--- src/rtl/addr_mode_tracer.sv ---
// addr_mode_tracer: samples the 6502 decoder's one-hot addressing-mode strobes,
// keeps saturating per-mode / unknown / drop counters, and buffers trace
// entries {multi, unknown, idx[3:0], opcode} in a FIFO drained over valid/ready.
// Optional simulation trace printing is compiled in only when the macro
// ADDR_MODE_TRACE_DISPLAY_EN is defined; hardware behaviour is identical.
module addr_mode_tracer #(
    parameter int NUM_MODES = 13,
    parameter int INSN_W    = 8,
    parameter int DEPTH     = 8,
    parameter int COUNT_W   = 16
) (
    input  logic                  clk,
    input  logic                  rst_n,
    input  logic                  in_valid,
    input  logic [NUM_MODES-1:0]  mode,
    input  logic [INSN_W-1:0]     instruction,
    input  logic                  trace_en,
    input  logic                  clr_cnt,
    output logic                  out_valid,
    input  logic                  out_ready,
    output logic [INSN_W+5:0]     out_data,
    input  logic [3:0]            cnt_sel,
    output logic [COUNT_W-1:0]    cnt_data,
    output logic                  err_multi,
    output logic                  full
);

    localparam int AW = $clog2(DEPTH);
    localparam int PW = AW + 1;
    localparam int EW = INSN_W + 6;
    localparam logic [COUNT_W-1:0] CNT_MAX = '1;

    // Decoded view of the current sample
    logic [3:0]           idx;
    logic                 unknown;
    logic                 multi;
    logic [NUM_MODES-1:0] mode_minus_one;
    logic [EW-1:0]        entry;

    // Statistics state
    logic [COUNT_W-1:0] mode_cnt_q [NUM_MODES];
    logic [COUNT_W-1:0] mode_cnt_d [NUM_MODES];
    logic [COUNT_W-1:0] unk_cnt_q, unk_cnt_d;
    logic [COUNT_W-1:0] drop_cnt_q, drop_cnt_d;
    logic               err_multi_q, err_multi_d;
    logic [COUNT_W-1:0] cnt_data_q, cnt_data_d;

    // FIFO state
    logic [EW-1:0] mem_q [DEPTH];
    logic [EW-1:0] mem_d [DEPTH];
    logic [PW-1:0] wr_ptr_q, wr_ptr_d;
    logic [PW-1:0] rd_ptr_q, rd_ptr_d;

    logic fifo_empty;
    logic fifo_full;
    logic push;
    logic pop;
    logic drop;
    logic push_ok;

    // Clearing the lowest set bit leaves something behind only for multi-hot input
    assign mode_minus_one = mode - NUM_MODES'(1);
    assign multi          = |(mode & mode_minus_one);

    // Priority-encode the lowest set mode bit; no bit set means unknown / 4'hF
    always_comb begin
        idx     = 4'hF;
        unknown = 1'b1;
        for (int i = NUM_MODES - 1; i >= 0; i--) begin
            if (mode[i]) begin
                idx     = 4'(i);
                unknown = 1'b0;
            end
        end
    end

    assign entry = {multi, unknown, idx, instruction};

    // FIFO flags and handshake qualification; a full FIFO can still accept a push
    // when the head leaves in the same cycle
    always_comb begin
        fifo_empty = (wr_ptr_q == rd_ptr_q);
        fifo_full  = (wr_ptr_q[AW] != rd_ptr_q[AW]) &&
                     (wr_ptr_q[AW-1:0] == rd_ptr_q[AW-1:0]);
        push       = in_valid && trace_en;
        pop        = !fifo_empty && out_ready;
        drop       = push && fifo_full && !pop;
        push_ok    = push && !drop;
    end

    // FIFO storage and pointer next-state
    always_comb begin
        mem_d    = mem_q;
        wr_ptr_d = wr_ptr_q;
        rd_ptr_d = rd_ptr_q;
        if (push_ok) begin
            mem_d[wr_ptr_q[AW-1:0]] = entry;
            wr_ptr_d                = wr_ptr_q + PW'(1);
        end
        if (pop) begin
            rd_ptr_d = rd_ptr_q + PW'(1);
        end
    end

    // Saturating counters and sticky multi flag; a clear overrides any sample
    always_comb begin
        unk_cnt_d   = unk_cnt_q;
        drop_cnt_d  = drop_cnt_q;
        err_multi_d = err_multi_q;
        for (int i = 0; i < NUM_MODES; i++) begin
            mode_cnt_d[i] = mode_cnt_q[i];
        end
        if (clr_cnt) begin
            unk_cnt_d   = '0;
            drop_cnt_d  = '0;
            err_multi_d = 1'b0;
            for (int i = 0; i < NUM_MODES; i++) begin
                mode_cnt_d[i] = '0;
            end
        end else begin
            if (in_valid) begin
                if (unknown) begin
                    if (unk_cnt_q != CNT_MAX) begin
                        unk_cnt_d = unk_cnt_q + COUNT_W'(1);
                    end
                end else begin
                    for (int i = 0; i < NUM_MODES; i++) begin
                        if ((idx == 4'(i)) && (mode_cnt_q[i] != CNT_MAX)) begin
                            mode_cnt_d[i] = mode_cnt_q[i] + COUNT_W'(1);
                        end
                    end
                end
                if (multi) begin
                    err_multi_d = 1'b1;
                end
            end
            if (drop && (drop_cnt_q != CNT_MAX)) begin
                drop_cnt_d = drop_cnt_q + COUNT_W'(1);
            end
        end
    end

    // Counter read mux; registered so cnt_data lags the counters by one edge
    always_comb begin
        cnt_data_d = '0;
        if (cnt_sel == 4'd14) begin
            cnt_data_d = drop_cnt_q;
        end else if (cnt_sel == 4'd15) begin
            cnt_data_d = unk_cnt_q;
        end else begin
            for (int i = 0; i < NUM_MODES; i++) begin
                if (cnt_sel == 4'(i)) begin
                    cnt_data_d = mode_cnt_q[i];
                end
            end
        end
    end

    // State registers; reset wipes counters, pointers and FIFO contents
    always_ff @(posedge clk or negedge rst_n) begin
        if (!rst_n) begin
            unk_cnt_q   <= '0;
            drop_cnt_q  <= '0;
            err_multi_q <= 1'b0;
            cnt_data_q  <= '0;
            wr_ptr_q    <= '0;
            rd_ptr_q    <= '0;
            for (int i = 0; i < NUM_MODES; i++) begin
                mode_cnt_q[i] <= '0;
            end
            for (int i = 0; i < DEPTH; i++) begin
                mem_q[i] <= '0;
            end
        end else begin
            unk_cnt_q   <= unk_cnt_d;
            drop_cnt_q  <= drop_cnt_d;
            err_multi_q <= err_multi_d;
            cnt_data_q  <= cnt_data_d;
            wr_ptr_q    <= wr_ptr_d;
            rd_ptr_q    <= rd_ptr_d;
            for (int i = 0; i < NUM_MODES; i++) begin
                mode_cnt_q[i] <= mode_cnt_d[i];
            end
            for (int i = 0; i < DEPTH; i++) begin
                mem_q[i] <= mem_d[i];
            end
        end
    end

    assign out_valid = !fifo_empty;
    assign full      = fifo_full;
    assign out_data  = mem_q[rd_ptr_q[AW-1:0]];
    assign cnt_data  = cnt_data_q;
    assign err_multi = err_multi_q;

`ifdef ADDR_MODE_TRACE_DISPLAY_EN
    function automatic string mode_name(input logic [3:0] i);
        case (i)
            4'd0:    return "immediate";
            4'd1:    return "absolute";
            4'd2:    return "zpg_absolute";
            4'd3:    return "implied";
            4'd4:    return "accumulator";
            4'd5:    return "abs_indexed_x";
            4'd6:    return "abs_indexed_y";
            4'd7:    return "zpg_indexed_x";
            4'd8:    return "zpg_indexed_y";
            4'd9:    return "indirect";
            4'd10:   return "indirect_x";
            4'd11:   return "indirect_y";
            4'd12:   return "relative";
            default: return "unknown";
        endcase
    endfunction

    // Human-readable trace of every sampled decode
    always @(posedge clk) begin
        if (rst_n && in_valid) begin
            $display("addr_mode_tracer: %s opcode=%h", unknown ? "unknown" : mode_name(idx), instruction);
            if (multi) begin
                $display("addr_mode_tracer: warning multi mode=%h", mode);
            end
            if (drop) begin
                $display("addr_mode_tracer: warning drop opcode=%h", instruction);
            end
        end
    end
`else
`endif

endmodule

--- config.mk ---
export PLATFORM = ihp-sg13g2
export DESIGN_NAME = addr_mode_tracer
export DESIGN_NICKNAME = d
export VERILOG_FILES = /design/src/rtl/addr_mode_tracer.sv
export SDC_FILE = /design/constraint.sdc
export NUM_CORES = 1
export LEC_CHECK = 0
export ABC_AREA = 1
export BUFFER_PORTS_ARGS = -buffer_cell sg13g2_buf_2
export CAP_MARGIN = 30
export CORE_MARGIN = 35
export CORE_UTILIZATION = 38
export DETAILED_ROUTE_END_ITERATION = 7
export PLACE_DENSITY_LB_ADDON = 0.3
export SLEW_MARGIN = 25
export SYNTH_ARGS = -nofsm -noshare
export SYNTH_HDL_FRONTEND = slang
export SYNTH_SLANG_ARGS = --single-unit
--- constraint.sdc ---
create_clock -name clk -period 2.16 [get_ports clk]
set_input_delay 0.216 -clock clk [delete_from_list [all_inputs] [get_ports clk]]
set_output_delay 0.216 -clock clk [all_outputs]
set_load 0.05 [all_outputs]
==> metrics.txt, run 1 <==
Placement Cell Area=41200 sq um; post-synth cell types=34; core region area=105000 sq um; period utilization=a little over nine tenths; type of the most critical hold path=in2reg; WP data required=roughly 2.3 ns; drt total wl=roughly 97000 microns; Flop pwr share=~55%; 1st-pass router iterations=5; Power Total=0.0200 W; clock share of power=a little under a third; first-pass GRT wire length=approximately 150000 microns; Highest Clock Rate=a little under 500 MHz; CP max FO=8; kind of end point of the critical path=flop; Sw Ratio=22.0%; sequential cell area=roughly 18000 sq um; H-tree depth=3; GPL Wtd Cong=0.562; max-fanout violation count=0; die area=about 160000 sq um; CTS buffer count=between 50 and 60; GRT Resource Usage Total=about 8%; Slew Limit Fails=0; WL Metal2=about 47000 microns; Metal4 routed WL=around 5300 microns; arrival time at the worst endpoint=~2.3 ns; post-route design area=44100 sq um; fin crit period=a little over 2 ns; Ys Warns=1; Worst-path clk slew=around 0.030 ns; via count=20673; Cell Chain, Critical Path=nand2_2 > nor3_2 > nand4_1 > buf_2 > nor3_2 > nand4_1 > nor3_2 > nand3_1 > nand2_2 > buf_1 > nand2_2 > nand2_1 > nand2_1; global route overflow=0; share of post-route cells with drive strength above 1=10.4%; Clock Tree Root=buf_16; I/O pin cnt=between 60 and 70; Hold WS=between 0.15 and 0.2 ns; sequential fraction of the synthesis area=45.4%; Slowest-stage cell, CP=dfrbpq_1; Die Y=397 microns; DP HPWL=roughly 78000 microns; cts hold-fix bufs=0; Comb pwr share=around 14%; Initial Utilization=38.7%; max incr delay on CP=roughly 0.26 ns; drt wl/cell=~31 microns; CTS tree=done; # port buffers=63; area added between synthesis and finish=8.30%; initial antenna violation count=0; Cell Area, Synth=40700 sq um; Worst IR Drop VDD=around 11 mV; area of the multi-input gates=18000 sq um; CP Launch Type=flop; routed wl Metal3=44300 microns; P_int=0.0156 W; Max-slew headroom=roughly four fifths; reg2reg setup slack=0.08 ns; Synth Instances=2916; Leak=around 4000 nW; drc violations=0; tap cells=0; skew final=0.00938 ns; clk sink count=between 300 and 400; pin count of the biggest net entering global routing=9; Setup-failing EPs final=0; Max Cap Viol=0; Avg Cell Area, Syn=between 10 and 15 sq um; Final Hold Vio Count=0; syn nets=2947; Nets=between 3000 and 4000; DRT iter0 DRCs=about 1400; number of global-route vias before repair=roughly 20000; Row Count=85; clock latency on the worst-skew pair=approximately 0.29 ns; register bit total from synthesis=roughly 380; via density per instance=6.61; antenna viol nets, final=0; Switch Pwr=around 0.0044 W; status=finished clean; critical path class=reg2reg; Slew @ Worst Pin=approximately 0.5 ns; ANT cells=0; Horiz. Die Dim=397 microns; Fillers=approximately 6600; Fin Setup TNS=0 ns; Longest Clk Path Bufs=3; PD cells=about 450 nW/um^2
-- per-layer routing --
layer | GRT usage (%) | share of wire (%) | up-vias
Metal4 | 0.450 | 5.4 | 53
Metal2 | 18.2 | 48 | 9624
Metal1 | - | - | 10281
Metal5 | 0.0874 | 0.59 | -
Metal3 | 12.9 | 46 | 715
-- worst paths after layout --
path / startpoint / to / cells after the start
min in group asynchronous: rst_n / mode_cnt_q[179] / 1
setup reg to reg: mode_cnt_q[49] / mode_cnt_q[58] / 13
hold reg to reg: rd_ptr_q[3] / rd_ptr_q[3] / 1
hold / removal: out_ready / rd_ptr_q[0] / 3
setup / recovery: mode_cnt_q[49] / mode_cnt_q[58] / 13
max in group asynchronous: rst_n / mem_q[24] / 4
-- power groups by stage --
stage / Sequential [W] / Combinational, W / Clock (W)
3_5_place_dp: 0.0111 / 0.00289 / 0
4_1_cts: 0.0110 / 0.00290 / 0.00608
6_report: 0.0110 / 0.00289 / 0.00606
3_3_place_gp: 0.0111 / 0.00285 / 0
2_1_floorplan: 0.0110 / 0.00198 / 0
5_1_grt: 0.0111 / 0.00319 / 0.00632
-- synthesized netlist by cell type --
master | count | area (sq um)
nor2b_2 | 33 | 419
or4_1 | 2 | 29.0
a21o_1 | 1 | 12.7
nand4_1 | 91 | 991
buf_1 | 157 | 1140
nor2_2 | 14 | 152
inv_1 | 270 | 1470
xnor2_1 | 28 | 406
nor2_1 | 307 | 2230
a221oi_1 | 34 | 494
nor3_2 | 23 | 376
nor4_1 | 10 | 109
mux2_1 | 20 | 363
and4_1 | 7 | 102
buf_2 | 55 | 499
inv_4 | 1 | 10.9
nand2_2 | 69 | 751
o21ai_1 | 113 | 1030
a21oi_1 | 112 | 1020
nor2b_1 | 31 | 281
inv_2 | 3 | 21.8
nor3_1 | 144 | 1310
buf_8 | 26 | 613
xor2_1 | 27 | 392
or2_1 | 3 | 27.2
and2_1 | 5 | 45.4
buf_4 | 30 | 435
nand3b_1 | 1 | 12.7
and3_1 | 5 | 63.5
nand3_1 | 261 | 2370
nand2b_1 | 14 | 127
nand2_1 | 566 | 4110
a22oi_1 | 76 | 824
dfrbpq_1 | 377 | 18500
-- sequential cells by signal (all words and copies together) (netlist names) --
| signal | cells |
|---|---|
| rd_ptr_q | 4 |
| wr_ptr_q | 4 |
| mode_cnt_q | 208 |
| drop_cnt_q | 16 |
| cnt_data | 16 |
| unk_cnt_q | 16 |
| err_multi | 1 |
| mem_q | 112 |
-- metrics by stage --
step           util (%)  cells  setup WS, ns
3_5_place_dp       39.2   3043       -0.0219
5_1_grt            42.0   3126      -0.00303
3_3_place_gp       39.2   3043        0.0271
4_1_cts            41.8   3102        0.0215
6_report           42.0   3126        0.0823
2_1_floorplan         -   2916         0.259
-- final cells by class --
cell class / count / area share [%]
flip-flops and latches: 377 / 41.9
multi-input cells: 1997 / 41.0
repair buffers: 419 / 7.74
clock buffers: 58 / 5.97
inverters: 274 / 3.41
clock inverters: 1 / 0.0124
-- critical path: cells and delay by family (launching register included) --
kind / cells / cell delay, ns
and+or+nand+nor: 11 / 1.40
buffers and inverters: 2 / 0.27
DFF: 1 / 0.26
-- kinds of logic (layout without fill, tap and decap cells) --
| family | count (synthesis) | count (layout) | share of synthesized area (%) |
|---|---|---|---|
| AND/OR/NAND/NOR | 1586 | 1586 | 33.2 |
| buffers and inverters | 542 | 752 | 10.3 |
| flip-flops | 377 | 377 | 45.4 |
| AO/OA/AOI/OAI | 336 | 336 | 8.29 |
| XOR/XNOR | 55 | 55 | 1.96 |
| multiplexers | 20 | 20 | 0.892 |
-- placed cells by master (no fill, tap or decap), types with 106 or more instances in the layout --
master    instances
nor3_1          144
inv_1           271
buf_2           106
a21oi_1         112
nor2_1          306
nand3_1         261
nand2_1         563
dfrbpq_1        375
o21ai_1         113
buf_1           300
-- what timing repair did --
action / CTS / global route
setup endpoints to repair: 0 / 111
gates resized for setup: 0 / 14
setup buffers: 0 / 24
Power figures use the tool's default switching activity.
==> run 2, diff against run 1 <==
--- a/config.mk
+++ b/config.mk
@@ -12,6 +12,7 @@
 export CORE_UTILIZATION = 38
 export DETAILED_ROUTE_END_ITERATION = 7
 export PLACE_DENSITY_LB_ADDON = 0.3
+export REMOVE_ABC_BUFFERS = 1
 export SLEW_MARGIN = 25
 export SYNTH_ARGS = -nofsm -noshare
 export SYNTH_HDL_FRONTEND = slang
==> run 2 against run 1 <==
Register-to-register slack gained 0.06 ns. Maximum frequency grew 3.2%. Non-clock buffer count shrank 4. Setup slack improved by 0.064 ns. Clock power decreased by 0.7%. Routed wire length grew 1.1%. Clock skew down 0.0023 ns. Largest cell class unchanged. Largest power group unchanged.
==> metrics.txt, run 2 (synthesis results as in run 1) <==
status=finished clean; number of global-route vias before repair=20149 (+0.57%); Worst-path clk slew=0.03 ns (about the same); area added between synthesis and finish=8.20% (about the same); Nets=3153 (-0.13%); Clock Tree Root=buf_16; Highest Clock Rate=497 MHz (+3.2%); die area=158000 sq um (unchanged); H-tree depth=3 (unchanged); GPL Wtd Cong=0.548 (-2.5%); Slew @ Worst Pin=0.578 ns (+0.0636 ns); arrival time at the worst endpoint=2.17 ns (-0.08 ns); cts hold-fix bufs=0 (unchanged); CTS tree=done; type of the most critical hold path=in2reg; Die Y=397 microns (unchanged); global route overflow=0 (unchanged); via count=20718 (+0.22%); Longest Clk Path Bufs=3 (unchanged); ANT cells=0 (unchanged); clock latency on the worst-skew pair=0.29 ns (about the same); drt wl/cell=31.4 microns (+1.2%); CTS buffer count=57 (unchanged); tap cells=0 (unchanged); Hold WS=0.218 ns (+0.0331 ns); period utilization=93.2% (-3.0 points); initial antenna violation count=0 (unchanged); kind of end point of the critical path=flop; max-fanout violation count=0 (unchanged); Max-slew headroom=76.9% (-2.5 points); crit path buf inv count=2 (unchanged); hold path depth=3 (unchanged); Slew Limit Fails=0 (unchanged); Worst IR Drop VDD=11.5 mV (+3.7%); PD cells=454 nW/um^2 (about the same); I/O pin cnt=64 (unchanged); Initial Utilization=38.7% (unchanged); Setup-failing EPs final=0 (unchanged); commonest non-fill, non-tap cell in the layout=nand2_1; clk sink count=377 (unchanged); share of post-route cells with drive strength above 1=10.2% (-0.18 points); antenna viol nets, final=0 (unchanged); Biggest register=mode_cnt_q; Max Cap Viol=0 (unchanged); Horiz. Die Dim=397 microns (unchanged); DRT iter0 DRCs=1374 (-5.0%); Power Total=0.0200 W (-0.15%); DP HPWL=77500 microns (-0.11%); CP Depth=12 (-1); Cell Chain, Critical Path=nand3_1 > nor2b_2 > nand4_1 > nor3_2 > nand4_1 > nor3_2 > nand3_1 > buf_1 > buf_2 > nand2_1 > nand2_1 > a21oi_1; Final Hold Vio Count=0 (unchanged); first-pass GRT wire length=146000 microns (unchanged); drc violations=0 (unchanged); GRT Resource Usage Total=7.80% (+0.020 points); max incr delay on CP=0.23 ns (-0.03 ns); critical path class=reg2reg; # port buffers=63 (unchanged); biggest regs=mode_cnt_q x208, mem_q x112; Largest register FFs=208 (unchanged); fin crit period=2.01 ns (-0.0644 ns); CP max FO=8 (unchanged); 1st-pass router iterations=5 (unchanged); Row Count=85 (unchanged); via density per instance=6.64 (+0.35%); pin count of the biggest net entering global routing=9 (unchanged); Slowest-stage cell, CP=dfrbpq_1; R2R depth=12 (-1); highest-count cells in the layout ignoring fill and taps=nand2_1 (563), dfrbpq_1 (368), buf_1 (310), nor2_1 (307), inv_1 (270); Leak=4000 nW (+0.15%); drt total wl=98100 microns (+1.1%); CP Launch Type=flop; Top delay family on crit path=simple AND/OR/NAND/NOR gates; WP data required=2.32 ns (about the same); skew final=0.00708 ns (-0.00230 ns); core region area=105000 sq um (unchanged)
==> run 2: cell types whose count changed in the layout (fill, tap and decap cells not counted), moves of 3 or more <==
cell and change:
buf_2 -17, buf_1 +10, dfrbpq_1 -7, dfrbpq_2 +7, buf_4 +3
==> run 2: layer usage <==
| layer | wire [microns] | part of all wire [%] | vias up | track usage, % |
|---|---|---|---|---|
| Metal4 | 5460 | 5.6 | 30 | 0.546 |
| Metal2 | 49000 | 50 | 9685 | 18.6 |
| Metal3 | 43200 | 44 | 752 | 12.5 |
| Metal5 | 350 | 0.36 | - | 0.0746 |
| Metal1 | - | - | 10251 | - |
==> run 2: area by class of cell <==
type	instances	area, sq um
clock buffer	58	2610
clock inverter	1	10.9
fill	6538	61000
inverter	274	1500
multi-input combinational	1997	18000
sequential	377	18500
timing repair buffer	415	3370
==> run 2: path summary, 6_finish.rpt <==
check,startpoint,to,slack (ns)
worst max-delay path,mode_cnt_q[146],mode_cnt_q[151],0.15
worst min-delay path,out_ready,rd_ptr_q[0],0.22
worst max register to register,mode_cnt_q[146],mode_cnt_q[151],0.15
worst min register to register,wr_ptr_q[3],wr_ptr_q[3],0.28
max in group asynchronous,rst_n,mode_cnt_q[146],1.15
min in group asynchronous,rst_n,mode_cnt_q[80],0.41
==> run 2: stage by stage <==
step	instances	util, %	setup TNS [ns]	instance area (sq um)	worst slack (ns)
after floorplan	2648	-	-331.31	38000	-1.94
after global placement	3024	39.1	0	41100	0.111
after detailed placement	3024	39.1	0	41100	0.0243
after CTS	3083	41.6	0	43700	0.0536
after global routing	3122	41.9	-0.0278	44000	-0.0223
final	3122	41.9	0	44000	0.147
==> run 2: repair_timing <==
action                                  in CTS  in global routing
endpoints found under the setup margin       0                187
endpoints found under the hold margin        0                  0
setup buffers                                0                 39
resized for setup                            0                 18
==> run 2: worst register-to-register path, stage delays in order, from the launching register on <==
cell and delay [ns]:
dfrbpq_1 0.23, nand3_1 0.16, nor2b_2 0.11, nand4_1 0.16
nor3_2 0.18, nand4_1 0.22, nor3_2 0.18, nand3_1 0.15
buf_1 0.15, buf_2 0.14, nand2_1 0.06, nand2_1 0.06
a21oi_1 0.08
==> run 2: power by group <==
| group | total, W | switching, W | internal [W] |
|---|---|---|---|
| clock | 0.00602 | 0.00214 | 0.00388 |
| sequential | 0.0110 | 0.000330 | 0.0107 |
| combinational | 0.00292 | 0.00193 | 0.000988 |
==> run 3, diff against run 2 <==
--- a/config.mk
+++ b/config.mk
@@ -9,9 +9,10 @@
 export BUFFER_PORTS_ARGS = -buffer_cell sg13g2_buf_2
 export CAP_MARGIN = 30
 export CORE_MARGIN = 35
-export CORE_UTILIZATION = 38
+export CORE_UTILIZATION = 50
 export DETAILED_ROUTE_END_ITERATION = 7
 export PLACE_DENSITY_LB_ADDON = 0.3
+export RECOVER_POWER = 100
 export REMOVE_ABC_BUFFERS = 1
 export SLEW_MARGIN = 25
 export SYNTH_ARGS = -nofsm -noshare
==> run 3 against run 2 <==
Cell count hardly changed. Count of clock-buffer cells in the layout stayed put. Critical path depth is 3 higher. Non-clock buffer count is 2 lower. Highest routed layer unchanged.
==> metrics.txt, run 3 (synthesis results as in run 1) <==
status=finished clean; PD cells=454 nW/um^2 (+0.18%); via density per instance=6.67 (+0.50%); Nets=3151 (-0.063%); WP data required=2.32 ns (about the same); Worst IR Drop VDD=7.84 mV (-32%); max-fanout violation count=0 (unchanged); Clock Tree Root=buf_16; via count=20809 (+0.44%); biggest regs=mode_cnt_q x208, mem_q x112; Row Count=74 (-13%); I/O pin cnt=64 (unchanged); fin cells=3120 (-0.064%); cts hold-fix bufs=0 (unchanged); area added between synthesis and finish=7.64%; # port buffers=63 (unchanged); number of global-route vias before repair=19853 (-1.5%); Leak=2450 nW (-39%); Max-slew headroom=79.8% (+2.9 points); CTS tree=done; kind of end point of the critical path=flop; Slew Limit Fails=0 (unchanged); first-pass GRT wire length=141000 microns (-3.5%); CP max FO=5 (-3); setup slack after layout=0.0756 ns (-0.0711 ns); ANT cells=0 (unchanged); tap cells=0 (unchanged); pin count of the biggest net entering global routing=9 (unchanged); Horiz. Die Dim=355 microns (-11%); fin crit period=2.08 ns (+0.0711 ns); CTS buffer count=57 (unchanged); Die Y=355 microns (-11%); commonest non-fill, non-tap cell in the layout=nand2_1; drt total wl=93400 microns (-4.7%); GPL Wtd Cong=0.553 (+0.78%); DP HPWL=74100 microns (-4.4%); routed wl Metal3=41900 microns (-3.1%); global route overflow=0 (unchanged); core region area=79800 sq um (-24%); skew final=0.0105 ns (+0.00342 ns); Setup-failing EPs final=0 (unchanged); Slew @ Worst Pin=0.506 ns (-0.0718 ns); Worst-path clk slew=0.03 ns (about the same); type of the most critical hold path=in2reg; Largest register FFs=208 (unchanged); drc violations=0 (unchanged); period utilization=96.5% (+3.3 points); Place WS=0.0365 ns (+0.0122 ns); Biggest register=mode_cnt_q; Metal4 routed WL=6790 microns (+24%); DRT iter0 DRCs=1391 (+1.2%); CP Launch Type=flop; critical path class=reg2reg; Highest Clock Rate=480 MHz (-3.4%); WL Metal2=44400 microns (-9.5%); Final Hold Vio Count=0 (unchanged); highest-count cells in the layout ignoring fill and taps=nand2_1 (563), dfrbpq_1 (371), buf_1 (353), nor2_1 (307), inv_1 (271); FF-to-FF Start=mode_cnt_q[145]; 1st-pass router iterations=5 (unchanged); antenna viol nets, final=0 (unchanged); share of post-route cells with drive strength above 1=8.62% (-1.6 points); Longest Clk Path Bufs=3 (unchanged); Hold WS=0.202 ns (-0.0158 ns); GRT Resource Usage Total=9.33% (+1.5 points); clock latency on the worst-skew pair=0.28 ns (about the same); hold_sp=trace_en; Crit. Startpoint=mode_cnt_q[145]; Initial Utilization=51.0% (+12 points); H-tree depth=3 (unchanged); Max Cap Viol=0 (unchanged); drt wl/cell=29.9 microns (-4.7%); clk sink count=377 (unchanged); die area=126000 sq um (-20%); Cells after DPL=3030 (+0.20%); arrival time at the worst endpoint=2.24 ns (+0.07 ns); initial antenna violation count=0 (unchanged); Final Core Density=54.9% (+13 points)
## run 3: final timing paths
path | end | slack (ns) | depth (start not counted)
worst max-delay path | mode_cnt_q[157] | 0.08 | 15
worst min-delay path | wr_ptr_q[0] | 0.20 | 4
worst max register to register | mode_cnt_q[157] | 0.08 | 15
worst min register to register | mem_q[88] | 0.29 | 2
max in group asynchronous | mem_q[15] | 0.81 | 5
min in group asynchronous | mode_cnt_q[91] | 0.52 | 2
## run 3: metal layers
layer / global-route usage, % / part of all wire [%]
Metal4: 0.761 / 7.3
Metal2: 22.1 / 47
Metal5: 0.0698 / 0.44
Metal3: 15.1 / 45
## run 3: final cells by class
cell class	count	area [sq um]
clock buffer	58	2630
clock inverter	1	5.44
fill	4452	36000
inverter	274	1500
multi-input combinational	1997	18000
sequential	377	18500
timing repair buffer	413	3140
## run 3: stage by stage
step | power, W | setup TNS [ns] | instance area [sq um]
3_5_place_dp | 0.0140 | 0 | 41000
3_3_place_gp | 0.0139 | 0 | 41000
2_1_floorplan | 0.0128 | -331.31 | 38000
5_1_grt | 0.0205 | -0.141 | 43800
6_report | 0.0199 | 0 | 43800
4_1_cts | 0.0199 | 0 | 43600
## run 3: timing repair
item | CTS | global route
endpoints found under the setup margin | 0 | 104
setup buffers | 0 | 31
gates resized for setup | 0 | 14
## run 3: power by group
part           switching (W)  internal [W]  total [W]
Sequential          0.000339        0.0107     0.0110
Clock                0.00211       0.00391    0.00602
Combinational        0.00191      0.000932    0.00284
## run 3: critical path: stages, from the launching register on
cell      delay [ns]
dfrbpq_1        0.27
nand3_1         0.15
nor2b_2         0.12
nand4_1         0.18
nor3_2          0.18
nand4_1         0.25
buf_1           0.13
buf_1           0.07
buf_1           0.07
buf_1           0.07
buf_1           0.08
nor2_1          0.09
nor2_1          0.05
nor2_1          0.06
nand4_1         0.12
nand2_1         0.06
